### config.mk
export PLATFORM = ihp-sg13g2
export DESIGN_NAME = uart_tx_arbiter
export DESIGN_NICKNAME = d
export VERILOG_FILES = /design/src/rtl/uart_tx_arbiter_pkg.sv /design/src/rtl/uart_tx_arbiter_rr_arbiter.sv /design/src/rtl/uart_tx_arbiter.sv
export SDC_FILE = /design/constraint.sdc
export NUM_CORES = 1
export LEC_CHECK = 0
export ABC_AREA = 1
export BUFFER_PORTS_ARGS = -buffer_cell sg13g2_buf_4
export CAP_MARGIN = 40
export CORE_MARGIN = 22
export CORE_UTILIZATION = 45
export DETAILED_ROUTE_END_ITERATION = 10
export GPL_TIMING_DRIVEN = 1
export PLACE_DENSITY = 0.77
export SKIP_LAST_GASP = 1
export SLEW_MARGIN = 25
export SYNTH_ARGS = -nofsm -noshare
export SYNTH_HDL_FRONTEND = slang
export SYNTH_SLANG_ARGS = --single-unit
### constraint.sdc
create_clock -name clk -period 4.9 [get_ports clk]
set_input_delay 0.98 -clock clk [delete_from_list [all_inputs] [get_ports clk]]
set_output_delay 0.98 -clock clk [all_outputs]
set_load 0.02 [all_outputs]
### src/rtl/uart_tx_arbiter_pkg.sv
// Shared definitions for the UART transmit arbiter: FSM state encoding and the native UART byte width.
package uart_tx_arbiter_pkg;

  typedef enum logic [1:0] {
    ST_IDLE      = 2'd0,
    ST_START     = 2'd1,
    ST_WAIT_DONE = 2'd2,
    ST_LOCKED    = 2'd3
  } state_t;

  localparam int UART_DATA_W = 8;

endpackage

### src/rtl/uart_tx_arbiter_rr_arbiter.sv
// Round-robin selector, purely combinational: the first requester after rr_ptr (wrapping) wins.
module rr_arbiter
  import uart_tx_arbiter_pkg::*;
#(
  parameter int NUM_REQ = 4,
  parameter int ID_W    = 2
) (
  input  logic [NUM_REQ-1:0] req,
  input  logic [ID_W-1:0]    rr_ptr,
  output logic [ID_W-1:0]    sel,
  output logic               any_valid
);

  logic [ID_W-1:0] idx;

  // Scan farthest-to-nearest so the last hit is the closest requester after rr_ptr.
  always_comb begin
    sel       = '0;
    any_valid = 1'b0;
    idx       = '0;
    for (int k = NUM_REQ; k >= 1; k--) begin
      idx = ID_W'((int'(rr_ptr) + k) % NUM_REQ);
      if (req[idx]) begin
        sel       = idx;
        any_valid = 1'b1;
      end
    end
  end

endmodule

### src/rtl/uart_tx_arbiter.sv
// Shares one uart_tx among NUM_REQ byte producers; round-robin per byte, packet lock until req_last.
// Accept -> tx_start is 1 clk; producers are held off (ready=0) until tx_done or timeout abort.
module uart_tx_arbiter
  import uart_tx_arbiter_pkg::*;
#(
  parameter int NUM_REQ     = 4,
  parameter int DATA_W      = UART_DATA_W,
  parameter int ID_W        = 2,
  parameter int TIMEOUT_CYC = 200000,
  parameter int CNT_W       = 18
) (
  input  logic                      clk,
  input  logic                      rst,
  input  logic [NUM_REQ-1:0]        req_valid,
  input  logic [NUM_REQ*DATA_W-1:0] req_data,
  input  logic [NUM_REQ-1:0]        req_last,
  output logic [NUM_REQ-1:0]        req_ready,
  output logic                      tx_start,
  output logic [DATA_W-1:0]         tx_data,
  input  logic                      tx_done,
  output logic [ID_W-1:0]           grant_id,
  output logic                      busy,
  output logic                      timeout_err
);

  state_t             state_q, state_n;
  logic               lock_q, lock_n;
  logic [ID_W-1:0]    rr_q, rr_n;
  logic [CNT_W-1:0]   cnt_q, cnt_n;
  logic [DATA_W-1:0]  data_q, data_n;
  logic [ID_W-1:0]    grant_q, grant_n;
  logic               err_q, err_n;
  logic [NUM_REQ-1:0] ready_c;
  logic [ID_W-1:0]    sel;
  logic               any_valid;
  logic               expired;
  logic [DATA_W-1:0]  req_bytes [NUM_REQ];

  for (genvar i = 0; i < NUM_REQ; i++) begin : g_bytes
    assign req_bytes[i] = req_data[i*DATA_W +: DATA_W];
  end

  rr_arbiter #(
    .NUM_REQ (NUM_REQ),
    .ID_W    (ID_W)
  ) u_rr (
    .req       (req_valid),
    .rr_ptr    (rr_q),
    .sel       (sel),
    .any_valid (any_valid)
  );

  assign expired = (cnt_q == CNT_W'(TIMEOUT_CYC - 1));

  always_ff @(posedge clk or negedge rst) begin
    if (!rst) begin
      state_q <= ST_IDLE;
      lock_q  <= 1'b0;
      rr_q    <= ID_W'(NUM_REQ - 1);
      cnt_q   <= '0;
      data_q  <= '0;
      grant_q <= '0;
      err_q   <= 1'b0;
    end else begin
      state_q <= state_n;
      lock_q  <= lock_n;
      rr_q    <= rr_n;
      cnt_q   <= cnt_n;
      data_q  <= data_n;
      grant_q <= grant_n;
      err_q   <= err_n;
    end
  end

  always_comb begin
    state_n = state_q;
    lock_n  = lock_q;
    rr_n    = rr_q;
    cnt_n   = cnt_q;
    data_n  = data_q;
    grant_n = grant_q;
    err_n   = 1'b0;
    ready_c = '0;
    unique case (state_q)
      ST_IDLE: begin
        if (any_valid) begin
          ready_c[sel] = 1'b1;
          data_n       = req_bytes[sel];
          grant_n      = sel;
          lock_n       = ~req_last[sel];
          state_n      = ST_START;
        end
      end
      ST_START: begin
        cnt_n   = '0;
        state_n = ST_WAIT_DONE;
      end
      ST_WAIT_DONE: begin
        // tx_done takes precedence over a coincident expiry
        if (tx_done) begin
          cnt_n = '0;
          if (lock_q) begin
            state_n = ST_LOCKED;
          end else begin
            rr_n    = grant_q;
            state_n = ST_IDLE;
          end
        end else if (expired) begin
          err_n   = 1'b1;
          lock_n  = 1'b0;
          rr_n    = grant_q;
          state_n = ST_IDLE;
        end else begin
          cnt_n = cnt_q + CNT_W'(1);
        end
      end
      ST_LOCKED: begin
        ready_c[grant_q] = 1'b1;
        if (req_valid[grant_q]) begin
          data_n  = req_bytes[grant_q];
          lock_n  = ~req_last[grant_q];
          state_n = ST_START;
        end else if (expired) begin
          err_n   = 1'b1;
          lock_n  = 1'b0;
          rr_n    = grant_q;
          state_n = ST_IDLE;
        end else begin
          cnt_n = cnt_q + CNT_W'(1);
        end
      end
      default: state_n = ST_IDLE;
    endcase
  end

  // Ready is combinational from req_valid, so force it low while reset is held.
  assign req_ready   = rst ? ready_c : '0;
  assign tx_start    = (state_q == ST_START);
  assign tx_data     = data_q;
  assign grant_id    = grant_q;
  assign busy        = (state_q != ST_IDLE);
  assign timeout_err = err_q;

endmodule

# After elaboration in Yosys (flattened, before gate mapping)
# Index checks and enable logic that the tools add are counted.
[totals] reg_bits=34 latchBits=0 ramBits=0 rom_bits=0 in_bits=43 output_inout_bits=17 wordCells=110 memories=0
[classes] add_sub_neg=5 mul=0 n_div=0 order_cmp=10 eq_ne=9 shifts=0 n_mux=62 n_bitwise=4 n_reduce_logical=13
[ops] op="$mux 18" count=3
[ops] op="$pmux 18 s3" count=1
[ops] op="$mux 8" count=6
[ops] op="$bmux 8 s2" count=2
[ops] op="$mux 2" count=13
[ops] op="$mux 1" count=20
[ops] op="$add 18x1->18 const B" count=1
[ops] op="$eq 18x18->1 const B" count=1
[ops] op="$lt 2x3->1 const B" count=6
[ops] op="$pmux 8 s2" count=1
[ops] op="$bmux 1 s2" count=7
[ops] op="$reduce_and 3->1" count=3
[ops] op="$mux 4" count=2
[ops] op="$ne 2x2->1 const B" count=4
[ops] op="$pmux 2 s4" count=1
[ops] op="$pmux 4 s2" count=1
[ops] op="$ge 3x3->1 const B" count=2
[ops] op="$not 2->3" count=2
[ops] op="$reduce_bool 2->1" count=3
[ops] op="$reduce_bool 3->1" count=2
[ops] op="$add 2x1->2 const B" count=2
[ops] op="$add 2x2->2 const B" count=2
[ops] op="$demux 1 s2" count=2
[ops] op="$eq 2x2->1 const B" count=2
[ops] op="10 further kinds" count=14

# Depth between registers and ports, before layout
# Gate-level depths: netlist of the first run.
[logic_depth] depth_word=14 mapped_depth=14 depth_no_buf=13

# Modules after synthesis
# From an unflattened synthesis of the first run, not the netlist that was laid out.
[hier_totals] cells_unflattened=300 area_unflattened_um2=4014.5
[by_module_without_submodules] mod="uart_tx_arbiter" instances=1 cells_each=260 area_per_inst_um2=3606.3 seq_area_each_um2=1665.6
[by_module_without_submodules] mod="rr_arbiter" instances=1 cells_each=40 area_per_inst_um2=408.2 seq_area_each_um2=0.0

# Worst setup path after synthesis of the first run
# OpenSTA, ideal clock, no wires.
[synth_path] kind="input to output" startpoint="input port req_valid[2]" endpoint="output port req_ready[1]" arrival_ns=2.101 t_required_ns=3.920 slack_ns=1.819 path_stages=11 path_buffers=2 cell_sequence="inv_1 o21ai_1 nor2b_1 a21oi_1 nand2_1 nor2_1 a21oi_1 buf_1 buf_1 nand3_1 a21oi_1"
[synth_via] elab_chain_cells=13 word_cells_on_any_way=24 classes_between="order compare (2); mux (21); reduce/logical (1)"
[synth_rtl] element="start: declaration" line_no="uart_tx_arbiter.sv:14" rtl="input logic [NUM_REQ-1:0] req_valid,"
[synth_rtl] element="$bmux 1 s2" line_no="uart_tx_arbiter_rr_arbiter.sv:23" rtl="if (req[idx]) begin"
[synth_rtl] element="$mux 1 (not written as such)" line_no="uart_tx_arbiter_rr_arbiter.sv:23"
[synth_rtl] element="$mux 2 (4 in a row)" line_no="uart_tx_arbiter_rr_arbiter.sv:23"
[synth_rtl] element="$lt 2x3->1 (not written as such) or $ge 2x1->1 (tied branches)" line_no="uart_tx_arbiter.sv:87" rtl="ready_c[sel] = 1'b1;"
[synth_rtl] element="$logic_and 1x1->1 (not written as such)" line_no="uart_tx_arbiter.sv:87"
[synth_rtl] element="$mux 1 (not written as such)" line_no="uart_tx_arbiter.sv:87"
[synth_rtl] element="$demux 1 s2" line_no="uart_tx_arbiter.sv:87"
[synth_rtl] element="$mux 4 *" line_no="uart_tx_arbiter.sv:86" rtl="if (any_valid) begin"
[synth_rtl] element="$pmux 4 s2 *" line_no="uart_tx_arbiter.sv:84" rtl="unique case (state_q)"
[synth_rtl] element="$mux 4 *" line_no="uart_tx_arbiter.sv:137" rtl="assign req_ready = rst ? ready_c : '0;"
[synth_rtl] element="end: declaration" line_no="uart_tx_arbiter.sv:17" rtl="output logic [NUM_REQ-1:0] req_ready,"
# Every way passes the cells marked *; elsewhere a longest branch is shown, timed or not. The select of a mux whose other input is x is not followed.

# Worst setup path in the final report of the first run
# Same ends and word-level chain as after synthesis.

==> results of run 1 <==
==> flip-flops by register name, summed over array words and instances, names as in the netlist <==
name and cells:
timeout_err 1, state_q 2, rr_q 2, cnt_q 18, grant_id 2, lock_q 1
tx_data 8
==> cell usage after synthesis (all sizes together) (2+ instances only) <==
library cell,count
buf,8
a22oi,7
and3,2
xnor2,3
inv,47
a21o,2
nor2b,4
a221oi,9
nand3,19
o21ai,25
a21oi,46
nor2,42
nor3,18
dfrbpq,34
nand2,79
==> worst reg2reg max path, delay by kind of cell, from the launching register on <==
kind | cells | stage delay [ns]
and+or+nand+nor | 5 | 0.41
buffers and inverters | 3 | 0.55
DFF | 1 | 0.24
AOI/OAI and AO/OA | 6 | 0.67
==> worst paths after layout <==
| path | end | startpoint | cells after the start | slack, ns |
|---|---|---|---|---|
| max reg2reg | tx_data[5]$_DFFE_PN0P_ | rr_q[0]$_DFFE_PN1P_ | 14 | 2.92 |
| min | tx_data[4]$_DFFE_PN0P_ | tx_data[4]$_DFFE_PN0P_ | 2 | 0.30 |
| min reg2reg | tx_data[4]$_DFFE_PN0P_ | tx_data[4]$_DFFE_PN0P_ | 2 | 0.30 |
| max in group asynchronous | grant_id[0]$_DFFE_PN0P_ | rst | 3 | 3.38 |
| max | req_ready[1] | req_valid[2] | 11 | 1.78 |
| min in group asynchronous | tx_data[5]$_DFFE_PN0P_ | rst | 1 | 0.96 |
==> power by group <==
group	switching, W	internal [W]	total (W)
combinational	0.000441	0.000249	0.000690
sequential	0.0000384	0.000480	0.000518
clock	0.0000677	0.0000708	0.000139
==> metal layers <==
layer	routed length, um	share of wire (%)
Metal2	4850	49
Metal3	4770	48
Metal4	287	2.9
Metal5	25	0.25
==> layout make-up <==
class                   count  area, um2  share of cell area [%]
repair buffers             77        987                    18.3
multi-input cells         262       2320                    43.0
clock buffers               9        131                    2.42
clock inverters             6       32.7                   0.605
inverters                  47        259                    4.81
flip-flops and latches     34       1670                    30.8
==> metrics by stage <==
stage / hold WS (ns) / utilization [%] / instances / power, W
after global placement: 0.285 / 56.6 / 420 / 0.00120
after floorplan: 0.273 / - / 351 / 0.000977
after detailed placement: 0.289 / 56.6 / 420 / 0.00121
final: 0.298 / 58.4 / 435 / 0.00135
after CTS: 0.301 / 58.4 / 435 / 0.00135
after global routing: 0.313 / 58.4 / 435 / 0.00145
==> cell families (layout without fill, tap and decap cells) <==
group                     count (synthesis)  after routing  synth area share (%)
xor gates and xnor gates                  3              3                  1.01
AOI/OAI and AO/OA                        89             89                  20.3
DFF                                      34             34                  38.5
buffers and inverters                    55            139                  7.76
and+or+nand+nor                         170            170                  32.5
==> results.sh, run 1 <==
export IMPL_top_usage_layer="Metal2"
export IMPL_crit_family="compound AO/OA/AOI/OAI gates"
export IMPL_clock_sinks=34
export IMPL_fmaxAchievable_ghz=0.320
export IMPL_pre_cts_ws_ns=1.80
export IMPL_drt_first_pass_iters=4
export IMPL_n_tap_cell=0
export IMPL_synth_nets=394
export IMPL_power_density_nw_per_um2=250
export IMPL_use_metal3_pct=11.5
export IMPL_cts_htree_levels=3
export IMPL_viasPerCell=5.96
export IMPL_drtIter0Drc=170
export IMPL_dieArea_um2=20200
export IMPL_yosysUniqueCellTypes=28
export IMPL_grt_setup_unrepaired="no"
export IMPL_yosysSeqAreaShare_pct=38.5
export IMPL_finalHoldViolCount=0
export IMPL_place_gp_congestion=0.562
export IMPL_fin_crit_sh_pct=63.7
export IMPL_leakagePower_nw=269
export IMPL_crit_chain="buf_4 -> inv_1 -> o21ai_1 -> nor2b_1 -> a21oi_1 -> nand2_1 -> nor2_1 -> a21oi_1 -> nand3_1 -> a21oi_1 -> buf_4"
export IMPL_path_clk_slew_ns=0.04
export IMPL_avgSynthCellArea_um2=12.3
export IMPL_vias=2592
export IMPL_core_um2=9250
export IMPL_synth_top_area_cell="dfrbpq_1"
export IMPL_grt_util_metal2_pct=16.6
export IMPL_critPathCaptureType="output port"
export IMPL_grt_pass1_vias=2589
export IMPL_dpl_hpwl_um=8020
export IMPL_fin_tns_setup_ns=0
export IMPL_hold_path_class="reg -> reg"
export IMPL_final_common_cell="nand2_1"
export IMPL_areaGrowthSynthToFinish_pct=24.8
export IMPL_clock_latency_ns=0.23
export IMPL_slowest_delay_ns=0.23
export IMPL_synth_top_area_share_pct=38.5
export IMPL_vdd_drop_max_mv=1.70
export IMPL_grt_start_max_net_pins=9
export IMPL_antenna_cells=0
export IMPL_io_buffers=59
export IMPL_final_cell_area_um2=5400
export IMPL_routed_wl_um=9930
export IMPL_grt_usage_pct=6.90
export IMPL_drtAntennaViolNets=0
export IMPL_antenna_found_initial=0
export IMPL_ios=60
export IMPL_slowest_stage="a21oi_1"
export IMPL_setup_viol=0
export IMPL_setup_slack_ns=1.78
export IMPL_die_x_um=142
export IMPL_syn_inst=351
export IMPL_outcome="finished, final reports clean"
export IMPL_ctsResizeCount=0
export IMPL_synth_ff_type="dfrbpq_1"
export IMPL_cpMostUsedCell="a21oi_1"
export IMPL_critical_path_class="in -> out"
export IMPL_cts_hold_buf=0
export IMPL_period_minus_slack_ns=3.12
export IMPL_clockBufferDepth=2
export IMPL_grt_pass1_wl_um=15500
export IMPL_rows=25
export IMPL_required_ns=3.92
export IMPL_ys_ff_latch=34
export IMPL_start_util_pct=46.7
export IMPL_finClkSkew_ns=0.00921
export IMPL_cts_tree="done"
export IMPL_arrival_ns=2.14
export IMPL_drv_cap=0
export IMPL_drv_fanout=0
export IMPL_place_area_um2=5240
export IMPL_fin_nets=474
export IMPL_syn_area_um2=4330
export IMPL_ys_warn_count=1
export IMPL_drive_above_1_share_pct=19.1
export IMPL_avgRoutedWirePerCell_um=22.8
export IMPL_cts_root_buffer_cell="buf_4"
export IMPL_grtUsagemetal4_pct=0.118
export IMPL_path_buf_inv=3
export IMPL_die_y_um=142
export IMPL_route_detailed_drc=0
export IMPL_synthTopCellsByArea="dfrbpq_1 39%, nand2_1 13%, a21oi_1 9.6%"
export IMPL_startpoint_type="input port"
export IMPL_slew_headroom_pct=87.6
export IMPL_tightestPinTransition_ns=0.311
export IMPL_numCtsBuffers=9
export IMPL_n_fill_cell=526
export IMPL_postCtsSetupRepairBufs=0
export IMPL_crit_fanout=7
export IMPL_layout_common_cells="76 x nand2_1, 68 x buf_4, 51 x inv_1, 46 x a21oi_1, 37 x nor2_1"
export IMPL_grt_ovfl_total=0
export IMPL_finalMaxSlewViolations=0
(Power assumes the default switching activity.)
==> inputs of run 2 (changes only) <==
--- a/config.mk
+++ b/config.mk
@@ -12,7 +12,7 @@
 export CORE_UTILIZATION = 45
 export DETAILED_ROUTE_END_ITERATION = 10
 export GPL_TIMING_DRIVEN = 1
-export PLACE_DENSITY = 0.77
+export PLACE_DENSITY = 0.8
 export SKIP_LAST_GASP = 1
 export SLEW_MARGIN = 25
 export SYNTH_ARGS = -nofsm -noshare
==> constraint.sdc (replaced) <==
create_clock -name clk -period 2.6 [get_ports clk]
set_input_delay 0.52 -clock clk [delete_from_list [all_inputs] [get_ports clk]]
set_output_delay 0.52 -clock clk [all_outputs]
set_load 0.02 [all_outputs]
==> run 2 against run 1 <==
  * First-iteration DRC count up 24%
  * Die area is the same
  * Clock skew is 0.0023 ns lower
  * Global-route usage rose by 0.19 points
  * Sequential power rose by 90%
  * Wire length is 1.9% higher
  * Via count increased by 2.0%
  * Sequential cell count is the same
  * Core utilization increased by 0.16 points
  * Count of clock-buffer cells in the layout is the same
  * Final cell count rose by 0.46%
  * Non-clock buffer count increased by 2
  * Critical path type is now reg -> out
  * Largest cell class unchanged
==> results.sh, run 2 (synthesis results as in run 1) <==
export IMPL_grt_start_max_net_pins=9
export IMPL_hold_depth=2
export IMPL_stdcell_count=437
export IMPL_vdd_drop_max_mv=4.58
export IMPL_drive_above_1_share_pct=19.0
export IMPL_finalMaxSlewViolations=0
export IMPL_outcome="finished, final reports clean"
export IMPL_tightestPinTransition_ns=0.321
export IMPL_slew_headroom_pct=87.2
export IMPL_hold_path_endpoint="tx_data[1]$_DFFE_PN0P_"
export IMPL_ff2ff_setup_slack_ns=0.67
export IMPL_placed_cells=422
export IMPL_drtAntennaViolNets=0
export IMPL_areaGrowthSynthToFinish_pct=25.2
export IMPL_drt_first_pass_iters=4
export IMPL_critical_path_class="reg -> out"
export IMPL_regMostFlops="cnt_q"
export IMPL_layout_common_cells="76 x nand2_1, 68 x buf_4, 51 x inv_1, 46 x a21oi_1, 37 x nor2_1"
export IMPL_pre_cts_ws_ns=0.394
export IMPL_fin_crit_sh_pct=88.6
export IMPL_wl_metal4_um=429
export IMPL_power_density_nw_per_um2=474
export IMPL_grt_usage_pct=7.09
export IMPL_vias=2644
export IMPL_wl_metal3_um=4710
export IMPL_required_ns=2.08
export IMPL_finClkSkew_ns=0.00686
export IMPL_fmaxAchievable_ghz=0.434
export IMPL_grt_pass1_vias=2678
export IMPL_path_clk_slew_ns=0.04
export IMPL_worstReg2RegEnd="cnt_q[17]$_DFFE_PN0P_"
export IMPL_clock_sinks=34
export IMPL_leakagePower_nw=263
export IMPL_grt_ovfl_total=0
export IMPL_drtIter0Drc=211
export IMPL_ff_latch_area_um2=1670
export IMPL_avgRoutedWirePerCell_um=23.2
export IMPL_cts_tree="done"
export IMPL_cts_hold_buf=0
export IMPL_ctsResizeCount=0
export IMPL_postCtsSetupRepairBufs=0
export IMPL_cts_root_buffer_cell="buf_4"
export IMPL_fin_nets=476
export IMPL_finalHoldViolCount=0
export IMPL_final_common_cell="nand2_1"
export IMPL_place_gp_congestion=0.568
export IMPL_crit_fanout=7
export IMPL_grt_setup_unrepaired="no"
export IMPL_reg2regPathDepth=13
export IMPL_worstReg2RegStart="grant_id[0]$_DFFE_PN0P_"
export IMPL_antenna_cells=0
export IMPL_wl_metal2_um=4990
export IMPL_viasPerCell=6.05
export IMPL_dpl_hpwl_um=8380
export IMPL_antenna_found_initial=0
export IMPL_cts_htree_levels=3
export IMPL_n_tap_cell=0
export IMPL_ios=60
export IMPL_clock_latency_ns=0.23
export IMPL_drv_fanout=0
export IMPL_period_minus_slack_ns=2.30
export IMPL_fin_util_pct=58.5
export IMPL_route_detailed_drc=0
export IMPL_critPathCaptureType="output port"
export IMPL_setup_viol=0
export IMPL_rows=25
export IMPL_clockBufferDepth=2
export IMPL_die_y_um=142
export IMPL_io_buffers=59
export IMPL_setup_slack_ns=0.297
export IMPL_die_x_um=142
export IMPL_n_fill_cell=550
export IMPL_fin_tns_setup_ns=0
export IMPL_largest_reg_flops=18
export IMPL_grt_pass1_wl_um=16100
export IMPL_routed_wl_um=10100
export IMPL_min_delay_start="tx_data[1]$_DFFE_PN0P_"
export IMPL_multi_input_area_um2=2320
export IMPL_arrival_ns=1.78
export IMPL_numCtsBuffers=9
export IMPL_hold_path_class="reg -> reg"
export IMPL_core_um2=9250
export IMPL_drv_cap=0
export IMPL_startpoint_type="register"
export IMPL_start_util_pct=46.7
export IMPL_dieArea_um2=20200
-- run 2: cell types whose count changed in the layout (fill, tap and decap cells not counted), sizes merged --
cell	change
buf	+2
-- run 2: report_power, final --
| part | internal, W | total (W) | switching (W) |
|---|---|---|---|
| Clock | 0.000134 | 0.000268 | 0.000134 |
| Combinational | 0.000471 | 0.00132 | 0.000845 |
| Sequential | 0.000904 | 0.000983 | 0.0000785 |
-- run 2: layer usage --
metal / up-vias / part of all wire (%) / GRT usage [%]
Metal5: - / 0 / 0
Metal1: 1373 / - / -
Metal4: 0 / 4.2 / 0.118
Metal3: 91 / 46 / 11.4
Metal2: 1180 / 49 / 17.6
-- run 2: worst max path at each step --
stage,start,end,depth (start not counted)
global placement,req_valid[2],req_ready[2],12
floorplan,req_valid[2],req_ready[1],11
detailed placement,req_valid[3],req_ready[2],12
global route,rr_q[0]$_DFFE_PN1P_,req_ready[2],12
finish,rr_q[0]$_DFFE_PN1P_,req_ready[2],11
CTS,rr_q[0]$_DFFE_PN1P_,req_ready[2],12
-- run 2: through the flow --
stage | power (W) | instance area, um2 | hold slack (ns)
2_1_floorplan | 0.00184 | 4330 | 0.273
3_3_place_gp | 0.00225 | 5250 | 0.285
3_5_place_dp | 0.00229 | 5250 | 0.286
4_1_cts | 0.00256 | 5410 | 0.300
5_1_grt | 0.00276 | 5410 | 0.315
6_report | 0.00257 | 5410 | 0.299
-- run 2: critical path, cell delays in order, from the launching register on --
cell      delay, ns
dfrbpq_1       0.24
inv_1          0.14
nand2_1        0.11
o21ai_1        0.09
a21oi_1        0.12
o21ai_1        0.07
nand2_1        0.13
a21oi_1        0.28
nor2_2         0.15
a22oi_1        0.10
nor2_1         0.05
buf_4          0.09
-- run 2: cell type report --
cell class / instances / area share, %
Inverter: 47 / 4.79
Clock inverter: 6 / 0.603
Multi-Input combinational cell: 262 / 42.9
Timing Repair Buffer: 79 / 18.5
Clock buffer: 9 / 2.41
Sequential cell: 34 / 30.8
==> inputs of run 3 (changes only) <==
--- a/config.mk
+++ b/config.mk
@@ -8,11 +8,13 @@
 export ABC_AREA = 1
 export BUFFER_PORTS_ARGS = -buffer_cell sg13g2_buf_4
 export CAP_MARGIN = 40
+export CELL_PAD_IN_SITES_DETAIL_PLACEMENT = 1
+export CELL_PAD_IN_SITES_GLOBAL_PLACEMENT = 1
 export CORE_MARGIN = 22
-export CORE_UTILIZATION = 45
+export CORE_UTILIZATION = 37
 export DETAILED_ROUTE_END_ITERATION = 10
 export GPL_TIMING_DRIVEN = 1
-export PLACE_DENSITY = 0.8
+export PLACE_DENSITY = 0.86
 export SKIP_LAST_GASP = 1
 export SLEW_MARGIN = 25
 export SYNTH_ARGS = -nofsm -noshare
==> constraint.sdc (replaced) <==
create_clock -name clk -period 2.6 [get_ports clk]
set_input_delay 0.52 -clock clk [delete_from_list [all_inputs] [get_ports clk]]
set_output_delay 0.52 -clock clk [all_outputs]
set_load 0.05 [all_outputs]
==> run 3 against run 2 <==
  * Sequential cell count unchanged
  * Critical path depth did not move
  * Setup slack lost 0.059 ns
  * Combinational power rose by 11%
  * Sequential share of layout area about the same
  * Power is 5.8% higher
  * Sequential power about the same
  * Final area fell by 0.13%
  * Clock skew fell by 0.0020 ns
  * Via count rose by 1.9%
  * Register-to-register slack worse by 0.10 ns
  * Critical endpoint unchanged
  * Largest cell class unchanged
  * Highest routed layer unchanged
==> results.sh, run 3 (synthesis results as in run 1) <==
export IMPL_finClkSkew_ns=0.00487
export IMPL_place_area_um2=5240
export IMPL_regMostFlops="cnt_q"
export IMPL_fin_crit_sh_pct=90.9
export IMPL_place_gp_congestion=0.591
export IMPL_antenna_found_initial=0
export IMPL_cts_root_buffer_cell="buf_4"
export IMPL_grt_pass1_vias=2795
export IMPL_drive_above_1_share_pct=19.0
export IMPL_die_y_um=152
export IMPL_fmaxAchievable_ghz=0.423
export IMPL_postCtsSetupRepairBufs=0
export IMPL_multi_input_area_um2=2320
export IMPL_fin_tns_setup_ns=0
export IMPL_n_fill_cell=883
export IMPL_outcome="finished, final reports clean"
export IMPL_dpl_hpwl_um=9660
export IMPL_clock_sinks=34
export IMPL_numCtsBuffers=9
export IMPL_arrival_ns=1.84
export IMPL_rows=28
export IMPL_io_buffers=59
export IMPL_finalMaxSlewViolations=0
export IMPL_areaGrowthSynthToFinish_pct=25.0
export IMPL_die_x_um=152
export IMPL_antenna_cells=0
export IMPL_ctsResizeCount=0
export IMPL_reg2regPathDepth=14
export IMPL_grt_start_max_net_pins=9
export IMPL_required_ns=2.08
export IMPL_whs_ns=0.298
export IMPL_grt_usage_pct=6.93
export IMPL_route_detailed_drc=0
export IMPL_critPathCaptureType="output port"
export IMPL_start_util_pct=37.8
export IMPL_worstReg2RegStart="grant_id[1]$_DFFE_PN0P_"
export IMPL_min_delay_start="tx_data[5]$_DFFE_PN0P_"
export IMPL_viasPerCell=6.18
export IMPL_grt_ovfl_total=0
export IMPL_final_cell_area_um2=5410
export IMPL_avgRoutedWirePerCell_um=26.9
export IMPL_startpoint_type="register"
export IMPL_tightestPinTransition_ns=0.349
export IMPL_drt_first_pass_iters=4
export IMPL_clockBufferDepth=2
export IMPL_final_common_cell="nand2_1"
export IMPL_finalHoldViolCount=0
export IMPL_ff_latch_area_um2=1670
export IMPL_hold_path_class="reg -> reg"
export IMPL_critical_path_class="reg -> out"
export IMPL_vdd_drop_max_mv=5.12
export IMPL_power_density_nw_per_um2=502
export IMPL_ff2ff_setup_slack_ns=0.57
export IMPL_layout_common_cells="76 x nand2_1, 68 x buf_4, 51 x inv_1, 46 x a21oi_1, 37 x nor2_1"
export IMPL_drtIter0Drc=134
export IMPL_ios=60
export IMPL_worstReg2RegEnd="cnt_q[17]$_DFFE_PN0P_"
export IMPL_drv_cap=0
export IMPL_drv_fanout=0
export IMPL_fin_nets=475
export IMPL_clock_latency_ns=0.22
export IMPL_vias=2694
export IMPL_dieArea_um2=23100
export IMPL_period_minus_slack_ns=2.36
export IMPL_hold_depth=2
export IMPL_crit_fanout=8
export IMPL_largest_reg_flops=18
export IMPL_cts_tree="done"
export IMPL_routed_wl_um=11700
export IMPL_setup_viol=0
export IMPL_drtAntennaViolNets=0
export IMPL_cts_htree_levels=3
export IMPL_n_tap_cell=0
export IMPL_core_um2=11400
export IMPL_grt_setup_unrepaired="no"
export IMPL_hold_path_endpoint="tx_data[5]$_DFFE_PN0P_"
export IMPL_path_clk_slew_ns=0.04
export IMPL_slew_headroom_pct=86.1
export IMPL_leakagePower_nw=351
export IMPL_cts_hold_buf=0
export IMPL_grt_pass1_wl_um=18500
[run 3: cell type report]
cell class                 count  area share [%]
inverter                      47            4.80
timing repair buffer          78            18.4
sequential                    34            30.8
clock inverter                 6           0.604
multi-input combinational    262            43.0
clock buffer                   9            2.42
[run 3: worst max-delay path, stage by stage, from the launching register on]
cell and delay (ns):
dfrbpq_1 0.24, inv_1 0.14, nand2_1 0.12, o21ai_1 0.09, a21oi_1 0.10, o21ai_1 0.05
nand2_1 0.12, a21oi_1 0.32, nor2_2 0.16, a22oi_1 0.10, nor2_1 0.06, buf_4 0.11
[run 3: worst max-delay path by stage]
| stage | slack, ns | cells past startpoint | startpoint | endpoint |
|---|---|---|---|---|
| CTS | 0.26 | 11 | rr_q[0]$_DFFE_PN1P_ | req_ready[2] |
| floorplan | 0.26 | 11 | req_valid[2] | req_ready[1] |
| global placement | 0.36 | 11 | req_valid[2] | req_ready[2] |
| finish | 0.24 | 11 | rr_q[0]$_DFFE_PN1P_ | req_ready[2] |
| detailed placement | 0.29 | 11 | req_valid[2] | req_ready[2] |
| global route | 0.03 | 12 | rr_q[0]$_DFFE_PN1P_ | req_ready[2] |
[run 3: through the flow]
| step | total power, W | util, % | instances | setup WS [ns] |
|---|---|---|---|---|
| after floorplan | 0.00195 | - | 351 | 0.264 |
| after global routing | 0.00292 | 47.3 | 436 | 0.0305 |
| after CTS | 0.00273 | 47.3 | 436 | 0.258 |
| after global placement | 0.00239 | 45.9 | 421 | 0.362 |
| final | 0.00272 | 47.3 | 436 | 0.238 |
| after detailed placement | 0.00245 | 45.9 | 421 | 0.290 |
[run 3: per-layer routing]
layer,wire [um],track usage [%]
Metal2,5810,16.4
Metal3,5680,11.8
Metal4,240,0
Metal5,0,0
[run 3: where the power goes]
part	internal, W	total [W]	switching (W)
Combinational	0.000473	0.00146	0.000988
Sequential	0.000904	0.000984	0.0000802
Clock	0.000134	0.000272	0.000138
